Note: the PDK is modified. The flow below ran on IHP SG13G2 with a modified .lib file, in which the cells' delays, pin capacitances and power were randomly rescaled. The results are therefore not those of the original IHP SG13G2. The other PDK files (.lef, .gds, wire RC) are unchanged.

`src/rtl/scs8hd_chk_pkg.sv`:
```
// Shared types and constants for the scs8hd truth-table checker.
// Truth tables are indexed by input vector: bit k holds the expected Y for vector k.
package scs8hd_chk_pkg;

    typedef enum logic [1:0] {
        ST_IDLE   = 2'd0,
        ST_DRIVE  = 2'd1,
        ST_SAMPLE = 2'd2,
        ST_FIN    = 2'd3
    } chk_state_e;

    // a211oi: Y = !((A1&A2)|B1|C1), vector bits {C1,B1,A2,A1}
    localparam logic [15:0] SCS8HD_A211OI_TT = 16'h0007;
    // o211ai: Y = !((A1|A2)&B1&C1), same pin ordering
    localparam logic [15:0] SCS8HD_O211AI_TT = 16'h1FFF;

    // One extra bit so a sweep in which every vector fails still fits.
    function automatic int err_cnt_w(input int n_in);
        return n_in + 1;
    endfunction

    function automatic int settle_cnt_w(input int settle);
        return (settle <= 1) ? 1 : $clog2(settle);
    endfunction

endpackage

```
`src/rtl/scs8hd_chk_vecgen.sv`:
```
// Input-vector counter plus settle counter for the truth-table checker.
// Requests a sample once the current vector has been held for SETTLE edges.
module scs8hd_chk_vecgen
    import scs8hd_chk_pkg::*;
#(
    parameter int N_IN   = 4,
    parameter int SETTLE = 2
) (
    input  logic            i_clk,
    input  logic            i_rst,
    input  logic            i_clr,
    input  logic            i_drive,
    input  logic            i_sample,
    output logic [N_IN-1:0] o_vec,
    output logic            o_smp_req,
    output logic            o_last
);

    localparam int              CNT_W    = settle_cnt_w(SETTLE);
    localparam logic [CNT_W-1:0] CNT_LAST = CNT_W'(SETTLE - 1);
    localparam logic [N_IN-1:0]  VEC_LAST = {N_IN{1'b1}};

    logic [CNT_W-1:0] r_cnt;
    logic [N_IN-1:0]  r_vec;
    logic             w_settled;
    logic             w_last;

    assign w_settled = (r_cnt == CNT_LAST);
    assign w_last    = (r_vec == VEC_LAST);

    // Vector advances on the sample edge; the final vector is held for the result phase.
    always_ff @(posedge i_clk or posedge i_rst) begin
        if (i_rst) begin
            r_cnt <= '0;
            r_vec <= '0;
        end else if (i_clr) begin
            r_cnt <= '0;
            r_vec <= '0;
        end else if (i_sample) begin
            r_cnt <= '0;
            if (!w_last) begin
                r_vec <= r_vec + N_IN'(1);
            end else begin
                r_vec <= r_vec;
            end
        end else if (i_drive) begin
            if (w_settled) begin
                r_cnt <= '0;
            end else begin
                r_cnt <= r_cnt + CNT_W'(1);
            end
        end else begin
            r_cnt <= r_cnt;
            r_vec <= r_vec;
        end
    end

    assign o_vec     = r_vec;
    assign o_smp_req = i_drive && w_settled;
    assign o_last    = w_last;

endmodule

```
`config.mk`:
```
export PLATFORM = ihp-sg13g2
export DESIGN_NAME = scs8hd_chk_vecgen
export DESIGN_NICKNAME = d
export VERILOG_FILES = /design/src/rtl/scs8hd_chk_pkg.sv /design/src/rtl/scs8hd_chk_vecgen.sv
export SDC_FILE = /design/constraint.sdc
export NUM_CORES = 1
export LEC_CHECK = 0
export ABC_AREA = 1
export ABC_CLOCK_PERIOD_IN_PS = 800
export BUFFER_PORTS_ARGS = -buffer_cell sg13g2_buf_2
export CAP_MARGIN = 40
export CORE_AREA = 35 35 98 101
export DETAILED_ROUTE_END_ITERATION = 10
export DIE_AREA = 0 0 133 136
export GPL_ROUTABILITY_DRIVEN = 0
export HOLD_SLACK_MARGIN = 0.12
export LIB_FILES = /design/modified/sg13g2_stdcell_typ_1p20V_25C.lib
export SLEW_MARGIN = 10
export SYNTH_ARGS = -nofsm -noshare
export SYNTH_HDL_FRONTEND = slang
export SYNTH_SLANG_ARGS = --single-unit
```
`constraint.sdc`:
```
create_clock -name i_clk -period 0.8 [get_ports i_clk]
set_input_delay 0.04 -clock i_clk [delete_from_list [all_inputs] [get_ports i_clk]]
set_output_delay 0.04 -clock i_clk [all_outputs]
set_load 0.01 [all_outputs]
```
`ihp-sg13g2_excerpts/config.mk`:
```
# Excerpt of ihp-sg13g2/config.mk
# A value set with ?= is a default, which the design's own settings replace.
export DONT_USE_CELLS += \
sg13g2_lgcp_1 \
sg13g2_sighold \
sg13g2_slgcp_1 \
sg13g2_dfrbp_2
export IO_PLACER_V ?= Metal2
export IO_PLACER_H ?= Metal3
export CORE_MARGIN ?= 17.5
export PLACE_DENSITY ?= 0.65
export MIN_ROUTING_LAYER    ?= Metal2
export MAX_ROUTING_LAYER    ?= Metal5
```
`ihp-sg13g2_excerpts/tech.lef`:
```
# Excerpt of ihp-sg13g2/lef/sg13g2_tech.lef
LAYER Metal1
  TYPE ROUTING ;
  DIRECTION HORIZONTAL ;
  PITCH 0.42 ;
  WIDTH 0.16 ;
END Metal1
LAYER Metal2
  TYPE ROUTING ;
  DIRECTION VERTICAL ;
  PITCH 0.48 ;
  WIDTH 0.20 ;
END Metal2
LAYER Metal3
  TYPE ROUTING ;
  DIRECTION HORIZONTAL ;
  PITCH 0.42 ;
  WIDTH 0.20 ;
END Metal3
LAYER Metal4
  TYPE ROUTING ;
  DIRECTION VERTICAL ;
  PITCH 0.48 ;
  WIDTH 0.20 ;
END Metal4
LAYER Metal5
  TYPE ROUTING ;
  DIRECTION HORIZONTAL ;
  PITCH 0.42 ;
  WIDTH 0.20 ;
END Metal5
# Excerpt of ihp-sg13g2/lef/sg13g2_stdcell.lef
SITE CoreSite
  CLASS CORE ;
  SIZE 0.48 BY 3.78 ;
END CoreSite
```
`ihp-sg13g2_excerpts/setRC.tcl`:
```
# Excerpt of ihp-sg13g2/setRC.tcl
# kohm/um and pF/um, for estimates until the routed wires are extracted.
set_layer_rc -layer Metal2 -resistance 2.53519E-03 -capacitance 1.69121E-04
set_layer_rc -layer Metal3 -resistance 1.54329E-03 -capacitance 1.82832E-04
set_layer_rc -layer Metal4 -resistance 6.31424E-04 -capacitance 1.66454E-04
set_layer_rc -layer Metal5 -resistance 6.84051E-04 -capacitance 8.57431E-05
set_wire_rc -signal -resistance 2.07259E-03 -capacitance 1.73072E-04
set_wire_rc -clock -resistance 2.48603E-03 -capacitance 1.44812E-04
```
`ihp-sg13g2_excerpts/modified/cells.lib`:
```
/* Modified .lib (not the original IHP SG13G2 values) */
/* An excerpt, not the whole library; the values are the modified ones that the flow read. It holds,
   for a selection of cell families, the type with the most instances after synthesis of the first
   run. It also covers part of the worst setup path after synthesis of the first run. Some of that
   path's arcs have their delay table, with only the index points near the path's slews and loads.
   Further tables are examples, with their first few index points only. Other cells, attributes and
   tables are omitted. */
/* /design/modified/sg13g2_stdcell_typ_1p20V_25C.lib (modified) */
library (sg13g2_stdcell_typ_1p20V_25C) {
  delay_model : table_lookup;
  capacitive_load_unit (1,pf);
  leakage_power_unit : "1pW";
  time_unit : "1ns";
  voltage_unit : "1V";
  nom_voltage : 1.2;
  power_lut_template (POWER_7x7ds1) {
    variable_1 : input_transition_time;
    variable_2 : total_output_net_capacitance;
  }
  lu_table_template (TIMING_DELAY_7x7ds1) {
    variable_1 : input_net_transition;
    variable_2 : total_output_net_capacitance;
  }
  power_lut_template (passive_POWER_7x1ds1) {
    variable_1 : input_transition_time;
  }
  cell (sg13g2_a21oi_1) {
    area : 9.072;
    cell_leakage_power : 117.911;
    pin (Y) {
      direction : "output";
      function : "!((A1*A2)+B1)";
      timing () {
        related_pin : "A1";
        timing_sense : negative_unate;
        timing_type : combinational;
        cell_rise (TIMING_DELAY_7x7ds1) {
          index_1 ("0.0186, 0.0966, 0.174");
          index_2 ("0.001, 0.0234, 0.039");
          values ( \
            "0.045972, 0.175129, 0.263361", \
            "0.0711948, 0.206939, 0.295587", \
            "0.0850019, 0.233683, 0.323459" \
          );
        }
      }
    }
    pin (A1) {
      direction : "input";
      capacitance : 0.00244128;
    }
    pin (A2) {
      direction : "input";
      capacitance : 0.00247009;
    }
    pin (B1) {
      direction : "input";
      capacitance : 0.00233141;
    }
  }
  cell (sg13g2_and2_1) {
    area : 9.072;
    cell_leakage_power : 138.986;
    pin (X) {
      direction : "output";
      function : "(A*B)";
      timing () {
        related_pin : "A";
        timing_sense : positive_unate;
        timing_type : combinational;
        cell_rise (TIMING_DELAY_7x7ds1) {
          index_1 ("0.0186, 0.0966, 0.174");
          index_2 ("0.001, 0.0234, 0.039");
          values ( \
            "0.0377896, 0.0769967, 0.101907", \
            "0.0561377, 0.0958996, 0.120767", \
            "0.0681783, 0.108411, 0.133407" \
          );
        }
      }
    }
    pin (A) {
      direction : "input";
      capacitance : 0.00246628;
    }
    pin (B) {
      direction : "input";
      capacitance : 0.00246004;
    }
  }
  cell (sg13g2_dfrbpq_1) {
    area : 48.9888;
    cell_leakage_power : 653.46;
    pin (Q) {
      direction : "output";
      function : "IQ";
      timing () {
        related_pin : "CLK";
        timing_sense : non_unate;
        timing_type : rising_edge;
        cell_rise (TIMING_DELAY_7x7ds1) {
          index_1 ("0.0186, 0.0966, 0.174");
          index_2 ("0.0234, 0.039, 0.0648");
          values ( \
            "0.172814, 0.2066, 0.262659", \
            "0.202568, 0.236445, 0.292224", \
            "0.222495, 0.256363, 0.312134" \
          );
        }
      }
    }
    pin (CLK) {
      direction : "input";
      capacitance : 0.00249271;
      internal_power () {
        rise_power (passive_POWER_7x1ds1) {
          index_1 ("0.0186, 0.0966, 0.174");
          values ( \
            "0.0106049, 0.0102341, 0.0102594" \
          );
        }
      }
    }
    pin (D) {
      direction : "input";
      capacitance : 0.00127766;
    }
    pin (RESET_B) {
      direction : "input";
      capacitance : 0.00457799;
    }
    ff (IQ,IQN) {
      clear : "RESET_B'";
      clocked_on : "CLK";
      next_state : "D";
    }
  }
  cell (sg13g2_inv_1) {
    area : 5.4432;
    cell_leakage_power : 111.516;
    pin (Y) {
      direction : "output";
      function : "!(A)";
      timing () {
        related_pin : "A";
        timing_sense : negative_unate;
        timing_type : combinational;
        cell_rise (TIMING_DELAY_7x7ds1) {
          index_1 ("0.0186, 0.0966, 0.174");
          index_2 ("0.001, 0.0234, 0.039");
          values ( \
            "0.0170687, 0.0704644, 0.106354", \
            "0.0330617, 0.105725, 0.143044", \
            "0.0410512, 0.133655, 0.175327" \
          );
        }
      }
      internal_power () {
        related_pin : "A";
        rise_power (POWER_7x7ds1) {
          index_1 ("0.0186, 0.0966");
          index_2 ("0.001, 0.0234, 0.039");
          values ( \
            "0.00151837, 0.00195253, 0.00194656", \
            "0.00151792, 0.00171085, 0.00178751" \
          );
        }
      }
    }
    pin (A) {
      direction : "input";
      capacitance : 0.00255203;
    }
  }
  cell (sg13g2_nand2_1) {
    area : 7.2576;
    pin (Y) {
      direction : "output";
      function : "!(A*B)";
      timing () {
        related_pin : "A";
        timing_sense : negative_unate;
        timing_type : combinational;
        cell_rise (TIMING_DELAY_7x7ds1) {
          index_1 ("0.0186, 0.0966, 0.174");
          index_2 ("0.001, 0.0234, 0.039");
          values ( \
            "0.0159026, 0.0608022, 0.0910672", \
            "0.0305939, 0.0906591, 0.122004", \
            "0.0379255, 0.114316, 0.149404" \
          );
        }
      }
    }
    pin (A) {
      direction : "input";
      capacitance : 0.0032611;
    }
    pin (B) {
      direction : "input";
      capacitance : 0.00336528;
    }
  }
  cell (sg13g2_nand2_2) {
    area : 10.8864;
    cell_leakage_power : 234.469;
    pin (Y) {
      direction : "output";
      function : "!(A*B)";
      timing () {
        related_pin : "A";
        timing_sense : negative_unate;
        timing_type : combinational;
        cell_rise (TIMING_DELAY_7x7ds1) {
          index_1 ("0.0186, 0.0966");
          index_2 ("0.001, 0.0468, 0.078");
          values ( \
            "0.0143114, 0.0606852, 0.0910462", \
            "0.0272803, 0.0905464, 0.121961" \
          );
        }
        cell_fall (TIMING_DELAY_7x7ds1) {
          index_1 ("0.0186, 0.0966, 0.174");
          index_2 ("0.001, 0.0468");
          values ( \
            "0.0194313, 0.0899409", \
            "0.0340649, 0.118919", \
            "0.0423216, 0.14409" \
          );
        }
      }
      internal_power () {
        related_pin : "B";
        rise_power (POWER_7x7ds1) {
          index_1 ("0.0186, 0.0966");
          index_2 ("0.001, 0.0468");
          values ( \
            "0.0028782, 0.00312699", \
            "0.00266817, 0.00292214" \
          );
        }
      }
    }
    pin (A) {
      direction : "input";
      capacitance : 0.00631853;
    }
    pin (B) {
      direction : "input";
      capacitance : 0.00645584;
    }
  }
  cell (sg13g2_nand3_1) {
    area : 9.072;
    pin (Y) {
      direction : "output";
      function : "!(A*B*C)";
      timing () {
        related_pin : "A";
        timing_sense : negative_unate;
        timing_type : combinational;
        cell_fall (TIMING_DELAY_7x7ds1) {
          index_1 ("0.0186, 0.0966");
          index_2 ("0.001, 0.0234");
          values ( \
            "0.0307507, 0.12617", \
            "0.0485944, 0.151957" \
          );
        }
      }
    }
    pin (A) {
      direction : "input";
      capacitance : 0.00325414;
    }
    pin (B) {
      direction : "input";
      capacitance : 0.00340072;
    }
    pin (C) {
      direction : "input";
      capacitance : 0.00336646;
    }
  }
  cell (sg13g2_nor2_1) {
    area : 7.2576;
    cell_leakage_power : 90.3866;
    pin (Y) {
      direction : "output";
      function : "!(A+B)";
    }
    pin (A) {
      direction : "input";
      capacitance : 0.00316231;
    }
    pin (B) {
      direction : "input";
      capacitance : 0.00303582;
    }
  }
  cell (sg13g2_nor2b_2) {
    area : 12.7008;
    pin (Y) {
      direction : "output";
      function : "!(A+!B_N)";
      timing () {
        related_pin : "A";
        timing_sense : negative_unate;
        timing_type : combinational;
        cell_rise (TIMING_DELAY_7x7ds1) {
          index_1 ("0.0186, 0.0966, 0.174");
          index_2 ("0.001, 0.0468");
          values ( \
            "0.0215053, 0.116843", \
            "0.0359137, 0.14157", \
            "0.0431922, 0.165075" \
          );
        }
      }
    }
    pin (A) {
      direction : "input";
      capacitance : 0.00589852;
    }
    pin (B_N) {
      direction : "input";
      capacitance : 0.00278769;
    }
  }
  cell (sg13g2_xor2_1) {
    area : 14.5152;
    cell_leakage_power : 210.691;
    pin (X) {
      direction : "output";
      function : "(A^B)";
      timing () {
        related_pin : "A";
        timing_sense : non_unate;
        timing_type : combinational;
        cell_rise (TIMING_DELAY_7x7ds1) {
          index_1 ("0.0186, 0.0966");
          index_2 ("0.001, 0.0234");
          values ( \
            "0.0416956, 0.135374", \
            "0.0620111, 0.158875" \
          );
        }
      }
    }
    pin (A) {
      direction : "input";
      capacitance : 0.0052282;
    }
    pin (B) {
      direction : "input";
      capacitance : 0.00467341;
    }
  }
}
```
(results with the modified .lib)
# The excerpt's cells in the synthesized netlist of the first run
# synth_cells_by_type
cell,n,total_area_um2
dfrbpq_1,5,244.9
inv_1,4,21.8
nand2_2,3,32.7
nand3_1,3,27.2
nor2_1,3,21.8
and2_1,2,18.1
nand2_1,2,14.5
xor2_1,1,14.5
nor2b_2,1,12.7
a21oi_1,1,9.1
types not in the excerpt (4),5,50.8
all cells,30,468.1

# Worst setup path after synthesis of the first run, arc by arc
# Ideal clock, no wire load.
# synth_path_start
path_kind,register -> register
launch_clock_arrival_ns,0.0000
# synth_arcs
cell,arc,edges,in_slew_ns,load_cap_pF,cell_delay_ns
dfrbpq_1,CLK to Q,rise to rise,0.0000,0.0278,0.1753
nand2_2,A to Y,rise to fall,0.0943,0.0081,0.0466
nor2b_2,A to Y,fall to rise,0.0346,0.0124,0.0486
nand2_2,A to Y,rise to fall,0.0495,0.0184,0.0541
nand2_2,A to Y,fall to rise,0.0490,0.0066,0.0258
nand3_1,A to Y,rise to fall,0.0206,0.0032,0.0406
nand2_1,A to Y,fall to rise,0.0417,0.0013,0.0208
# synth_capture
arrival_time_ns,0.4120
t_required_ns,0.7102
path_slack_ns,0.2983

(results with the modified .lib)
==> parameters.txt, run 1 <==
Parameter                              Value

Setup path
  Slowest Stage Delay on Critical Path ... approximately 0.25 ns
  Top fanout value on the critical path ... 2
  Largest delay contributor family on the critical path ... buffers and inverters
  Critical-path cell list ... dlygate4sd3_1 -> buf_2 -> and2_1 -> nor4_1 -> dlygate4sd3_1
  CP required ... about 0.8 ns
  Kind of launch point of the worst setup path ... input pin
  Register-to-Register Setup Slack ... between 0.2 and 0.25 ns
  Crit path arrival time ... about 0.68 ns
  Cell type with the highest occurrence count on the critical path ... sg13g2_dlygate4sd3_1
  Start of the worst register-to-register path ... r_cnt$_DFFE_PP0P_
  Cell with the largest stage delay on the worst path ... sg13g2_dlygate4sd3_1
  Reg2Reg Capture Point ... r_cnt$_DFFE_PP0P_
  Crit end category ... flop
  Setup CP Type ... input pin to flop
  CP Buf/Inv Count ... 3
  R2r worst-path depth ... 3

Timing
  Number of setup violations in the final report ... 0
  RSZ-0062 raised after global routing ... false
  Min Tclk post-route ... a little under 0.7 ns
  Actual slew at the worst max-slew pin ... between 0.1 and 0.15 ns
  Portion of the clock cycle consumed by the worst path in the final layout ... around 85%
  Highest Clock Rate ... 1464 MHz
  Slew Limit Fails ... 0
  Number of max-fanout violations in the final report ... 0
  Total negative setup slack ... 0 ns
  Relative slew slack ... 95.67%
  Total count of hold-check failures in the final report ... 0
  Worst Clk Skew ... ~0.0015 ns

CTS
  Clock transition at path regs ... 0.02 ns
  Clock latency reported for the late side of the worst-skew pair ... ~0.090 ns
  Clock tree buffer depth ... 2
  TritonCTS Buffers ... 3
  Total number of H-tree levels ... 1
  CTS tree ... done
  CTS Root Cell ... sg13g2_buf_2
  Clock Sinks ... 5

Layout
  Register area ... 244.9 um2
  Layout fillers ... 294
  Ratio of cells with drive above 1 in the final layout ... ~36%
  Post-route cell area ... ~640 um2
  Multi-input logic area ... roughly 200 um2
  Post-Layout Cell Count ... 47
  N_diodes ... 0
  Layout net count ... 53
  Area growth from synthesis to final layout ... 36.82%

Synth
  Syn nets ... 35
  Synthesized instance count ... 30
  Count of distinct cell types in the synthesized netlist ... 14
  Post-synth design cell area ... about 470 um2
  Sequential fraction of the synthesis area ... a little over half
  Library cell with the largest summed area after synthesis ... sg13g2_dfrbpq_1
  Leading register cell type out of synthesis ... sg13g2_dfrbpq_1
  Flops & latches, synth ... 5
  Per-instance average area after synthesis ... approximately 16 um2
  Cells taking the most area after synthesis ... sg13g2_dfrbpq_1, sg13g2_nand2_2, sg13g2_nand3_1
  Share of the synthesized area in the top cell type ... 52.33%
  Commonest cells in the synthesized netlist ... sg13g2_dfrbpq_1, sg13g2_inv_1, sg13g2_nand2_2, sg13g2_nand3_1, sg13g2_nor2_1
  Synth Warn # ... 1
  Most frequently used cell type in the post-synthesis netlist ... sg13g2_dfrbpq_1

Route
  Remaining routing DRC violations ... 0
  Per-cell via count in the routed design ... ~5.1
  Number of detailed-route iterations in the first pass ... 4
  Antenna Nets Post-Route ... 0
  Vias after detailed routing ... 241
  DRC violation total after the first TritonRoute iteration ... 6
  Wire length per cell after detailed routing ... approximately 27 um
  Total length of routed wires ... roughly 1300 um

Hold path
  Endpoint, Worst Hold ... o_vec[0]$_DFFE_PP0P_
  Classification of the worst-slack hold path ... input pin to flop
  Hold path depth ... 3
  Start point of the worst hold path ... i_sample

Global routing
  Number of global-route vias before repair ... between 200 and 300
  Antenna violations before repair ... 0
  First-pass GRT wire length ... about 1900 um
  Overall Global Routing Usage ... under 10%
  Global route overflow ... 0
  Pin count of the biggest net entering global routing ... 8

Placement
  Total placed cells including tap cells ... 40
  Port Buf Inserts ... 10
  Post-DP HPWL ... around 1100 um
  Area after detailed placement ... ~560 um2

Floorplanning
  Die Height ... 136 um
  Overall die area ... between 15000 and 20000 um2
  Placeable core region ... about 3800 um2
  Die span in x ... about 130 um
  Effective utilization at floorplan ... between 10% and 20%
  Site Rows ... 16
  Tap cell count ... 0
  Number of placed I/O pins ... 11

Power
  Pleak ... ~220 nW
  Final Total Pwr ... a little over 0.5 mW
  Power per unit of standard cell area ... 807.7 nW/um2
  Max VDD drop ... 0.004530 V

Outcome
  Result of the run ... completed

Run
  Count of maximum capacitance violations ... 0
-- power breakdown --
| part | total (mW) | internal [mW] | switching (mW) |
|---|---|---|---|
| Clock | 0.124 | 0.0670 | 0.0569 |
| Sequential | 0.345 | 0.338 | 0.00731 |
| Combinational | 0.0482 | 0.0238 | 0.0244 |
-- tightest hold or removal path, delay by kind of cell --
family                 cells  cell delay, ns
and+or+nand+nor            2            0.07
buffers and inverters      1            0.07
-- layout by cell type (no fill, tap or decap) --
master,count
sg13g2_nor2b_1,1
sg13g2_nand2_1,2
sg13g2_nor3_1,1
sg13g2_a21oi_1,1
sg13g2_nand3_1,3
sg13g2_nand4_1,2
sg13g2_nand2_2,3
sg13g2_dfrbpq_1,5
sg13g2_nor2b_2,1
sg13g2_dlygate4sd3_1,3
sg13g2_and2_1,2
sg13g2_nor2_1,3
sg13g2_nor4_1,1
sg13g2_xor2_1,1
sg13g2_inv_1,5
sg13g2_buf_2,13
-- timing repair --
item | in CTS | in global routing
setup endpoints to repair | 0 | 0
setup buffers | 0 | 0
hold buffers | 3 | 0
gates resized for setup | 0 | 0
hold endpoints to repair | 3 | 0
-- layer usage --
layer	vias to the layer above	GRT usage, %	wire length (um)
Metal1	135	-	-
Metal4	0	0	15
Metal3	4	1.778	535
Metal5	-	0	0
Metal2	102	2.485	714
-- layout make-up --
cell class | count | area share (%)
multi-input cells | 21 | 31.44
flip-flops and latches | 5 | 38.24
repair buffers | 13 | 21.81
clock inverters | 1 | 0.8499
inverters | 4 | 3.399
clock buffers | 3 | 4.249
-- through the flow --
step,hold slack [ns],setup slack (ns),util (%)
after floorplan,0.08080,0.2983,-
after global placement,0.1381,0.2838,14.69
after detailed placement,0.1422,0.2604,14.69
after CTS,0.1253,0.1306,16.84
after global routing,0.1403,0.08460,16.84
final,0.1218,0.1171,16.84
-- worst max path at each step --
stage	from	to	slack, ns	cells past startpoint
floorplan	o_vec[0]$_DFFE_PP0P_	o_vec[0]$_DFFE_PP0P_	0.30	6
global placement	o_vec[0]$_DFFE_PP0P_	o_vec[0]$_DFFE_PP0P_	0.28	6
detailed placement	o_vec[0]$_DFFE_PP0P_	o_vec[0]$_DFFE_PP0P_	0.26	6
CTS	i_drive	r_cnt$_DFFE_PP0P_	0.13	5
global route	i_drive	r_cnt$_DFFE_PP0P_	0.08	5
finish	i_drive	r_cnt$_DFFE_PP0P_	0.12	5
-- registers in the layout (all words and copies together) (netlist names) --
| signal | count |
|---|---|
| o_vec | 4 |
| r_cnt | 1 |
-- logic make-up (layout without fill, tap and decap cells) --
family / after synthesis / in the layout / synth area share (%)
buffers and inverters: 4 / 21 / 4.651
AOI/OAI and AO/OA: 1 / 1 / 1.938
xor gates and xnor gates: 1 / 1 / 3.101
DFF: 5 / 5 / 52.33
and+or+nand+nor: 19 / 19 / 37.98
Note: power is estimated with default switching activity, not from simulation.
==> inputs of run 2 (changes only) <==
ABC_CLOCK_PERIOD_IN_PS = 820   (was 800)
clock period = 0.82 ns   (was 0.8 ns; I/O delays follow)
(results with the modified .lib)
==> run 2 against run 1 <==
  * Wire length grew 2.2%
  * Clock power barely moved
  * Largest cell class unchanged
  * Non-clock buffer count stayed put
  * Combinational power shrank 3%
  * First-iteration DRC count shrank 17%
  * Worst setup slack better by 0.014 ns
  * Design area stayed put
  * Sequential share of layout area did not move
  * Count of clock-buffer cells in the layout is the same
  * Critical endpoint unchanged
==> parameters.txt, run 2 (synthesized netlist as in run 1, its figures left out) <==
Parameter                              Value

Outcome
  Result of the run ... completed

Placement
  Port Buf Inserts ... 10 (unchanged)
  Placement-stage worst setup slack ... 0.2799 ns (+0.01949 ns)
  Area after detailed placement ... 558.8 um2 (unchanged)
  Total placed cells including tap cells ... 40 (unchanged)
  Post-DP HPWL ... 1051 um (-1.4%)

Route
  Per-cell via count in the routed design ... 5.064 (-1.2%)
  Antenna Nets Post-Route ... 0 (unchanged)
  Metal4 WL ... 7 um (-53%)
  Wire length per cell after detailed routing ... 27.51 um (+2.2%)
  Remaining routing DRC violations ... 0 (unchanged)
  Total length of routed wires ... 1293 um (+2.2%)
  Metal3 wire length ... 558 um (+4.3%)
  Vias after detailed routing ... 238 (-1.2%)
  Number of detailed-route iterations in the first pass ... 3 (-1)
  DRC violation total after the first TritonRoute iteration ... 5 (-1)
  Total routed wire length on the Metal2 layer ... 728 um (+2.0%)

Layout
  Multi-input logic area ... 201.4 um2 (unchanged)
  Layout fillers ... 295 (+0.34%)
  N_diodes ... 0 (unchanged)
  Utilization after layout ... 16.84% (unchanged)
  Layout net count ... 53 (unchanged)
  Ratio of cells with drive above 1 in the final layout ... 36.17% (unchanged)
  Leading cell types in the layout, fill and taps excluded ... sg13g2_buf_2, sg13g2_inv_1, sg13g2_dfrbpq_1
  Post-route cell area ... 640.5 um2 (unchanged)
  Flip-flop count of the largest register, all copies and words added ... 4 (unchanged)
  Area growth from synthesis to final layout ... 36.82% (unchanged)
  Post-Layout Cell Count ... 47 (unchanged)
  Most common cell after layout, fill and taps aside ... sg13g2_buf_2
  Register area ... 244.9 um2 (unchanged)

Setup path
  Reg2Reg Capture Point ... r_cnt$_DFFE_PP0P_
  Kind of launch point of the worst setup path ... input pin
  Cell with the largest stage delay on the worst path ... sg13g2_dlygate4sd3_1
  Critical-path cell list ... dlygate4sd3_1 -> buf_2 -> nor4_1 -> dlygate4sd3_1
  Register-to-Register Setup Slack ... 0.23 ns (+0.02 ns)
  Crit path arrival time ... 0.69 ns (about the same)
  Slowest Stage Delay on Critical Path ... 0.25 ns (about the same)
  Start of the worst register-to-register path ... r_cnt$_DFFE_PP0P_
  CP Buf/Inv Count ... 3 (unchanged)
  Largest delay contributor family on the critical path ... buffers and inverters
  Critical Path End ... r_cnt$_DFFE_PP0P_
  R2r worst-path depth ... 3 (unchanged)
  Cell type with the highest occurrence count on the critical path ... sg13g2_dlygate4sd3_1
  Setup CP Type ... input pin to flop
  Critical Path Start ... i_sample
  Top fanout value on the critical path ... 7 (+5)
  CP required ... 0.82 ns (+0.02 ns)
  Crit end category ... flop
  WP depth ... 4 (-1)

Timing
  Min Tclk post-route ... around 0.69 ns
  Worst hold slack across all endpoints ... 0.1747 ns (+0.05298 ns)
  RSZ-0062 raised after global routing ... false
  Total count of hold-check failures in the final report ... 0 (unchanged)
  Number of setup violations in the final report ... 0 (unchanged)
  Relative slew slack ... 95.59% (about the same)
  Actual slew at the worst max-slew pin ... 0.1106 ns (+0.002120 ns)
  Total negative setup slack ... 0 ns (unchanged)
  Worst Clk Skew ... 0.001302 ns (-0.0001563 ns)
  Slew Limit Fails ... 0 (unchanged)
  Number of max-fanout violations in the final report ... 0 (unchanged)
  Portion of the clock cycle consumed by the worst path in the final layout ... between 80% and 90%
  Final setup margin ... 0.1308 ns (+0.01365 ns)
  Highest Clock Rate ... 1451 MHz

Power
  Pleak ... 219.0 nW (-0.20%)
  Max VDD drop ... 0.002706 V (-40%)
  Power per unit of standard cell area ... 795.6 nW/um2 (-1.5%)
  Final Total Pwr ... 0.5096 mW (-1.5%)

CTS
  Clock transition at path regs ... 0.02 ns (about the same)
  Clock latency reported for the late side of the worst-skew pair ... 0.09 ns (about the same)
  Total number of H-tree levels ... 1 (unchanged)
  CTS tree ... done
  Clock Sinks ... 5 (unchanged)
  TritonCTS Buffers ... 3 (unchanged)
  CTS Root Cell ... sg13g2_buf_2
  Clock tree buffer depth ... 2 (unchanged)
  Quantity of gates resized following cts ... 0 (unchanged)

Global routing
  First-pass GRT wire length ... 2008 um (+5.7%)
  Pin count of the biggest net entering global routing ... 8 (unchanged)
  Antenna violations before repair ... 0 (unchanged)
  Number of global-route vias before repair ... 285 (+8.4%)
  Global route overflow ... 0 (unchanged)
  Overall Global Routing Usage ... 1.090% (+0.044 points)

Floorplanning
  Die Height ... 136 um (unchanged)
  Effective utilization at floorplan ... 12.31% (unchanged)
  Site Rows ... 16 (unchanged)
  Die span in x ... 133 um (unchanged)
  Number of placed I/O pins ... 11 (unchanged)
  Tap cell count ... 0 (unchanged)
  Placeable core region ... 3803 um2 (unchanged)
  Overall die area ... 18090 um2 (unchanged)

Hold path
  Classification of the worst-slack hold path ... input pin to asynchronous set/reset pin

Run
  Count of maximum capacitance violations ... 0 (unchanged)
## run 2: per-layer routing
layer | part of all wire (%) | global-route usage [%] | vias to the layer above
Metal1 | - | - | 135
Metal2 | 56 | 2.586 | 101
Metal3 | 43 | 1.857 | 2
Metal4 | 0.54 | 0 | 0
Metal5 | 0 | 0 | -
## run 2: power breakdown
group          internal, mW  switching, mW
Sequential            0.329        0.00755
Clock                0.0655         0.0603
Combinational        0.0232         0.0235
## run 2: worst min-delay path by stage
stage,startpoint,endpoint,slack (ns),depth (start not counted)
finish,i_rst,r_cnt$_DFFE_PP0P_,0.17,2
global route,i_rst,r_cnt$_DFFE_PP0P_,0.18,2
CTS,i_rst,r_cnt$_DFFE_PP0P_,0.18,2
detailed placement,i_clr,o_vec[3]$_DFFE_PP0P_,0.14,2
global placement,i_clr,o_vec[3]$_DFFE_PP0P_,0.14,2
floorplan,i_clr,o_vec[3]$_DFFE_PP0P_,0.08,1
## run 2: what timing repair did
item	in CTS	in global routing
hold buffers	3	0
setup buffers	0	0
endpoints found under the hold margin	5	0
setup endpoints to repair	0	0
## run 2: final cells by class
cell class / instances / share of cell area [%]
Inverter: 4 / 3.399
Multi-Input combinational cell: 21 / 31.44
Sequential cell: 5 / 38.24
Timing Repair Buffer: 13 / 21.81
Clock buffer: 3 / 4.249
Clock inverter: 1 / 0.8499
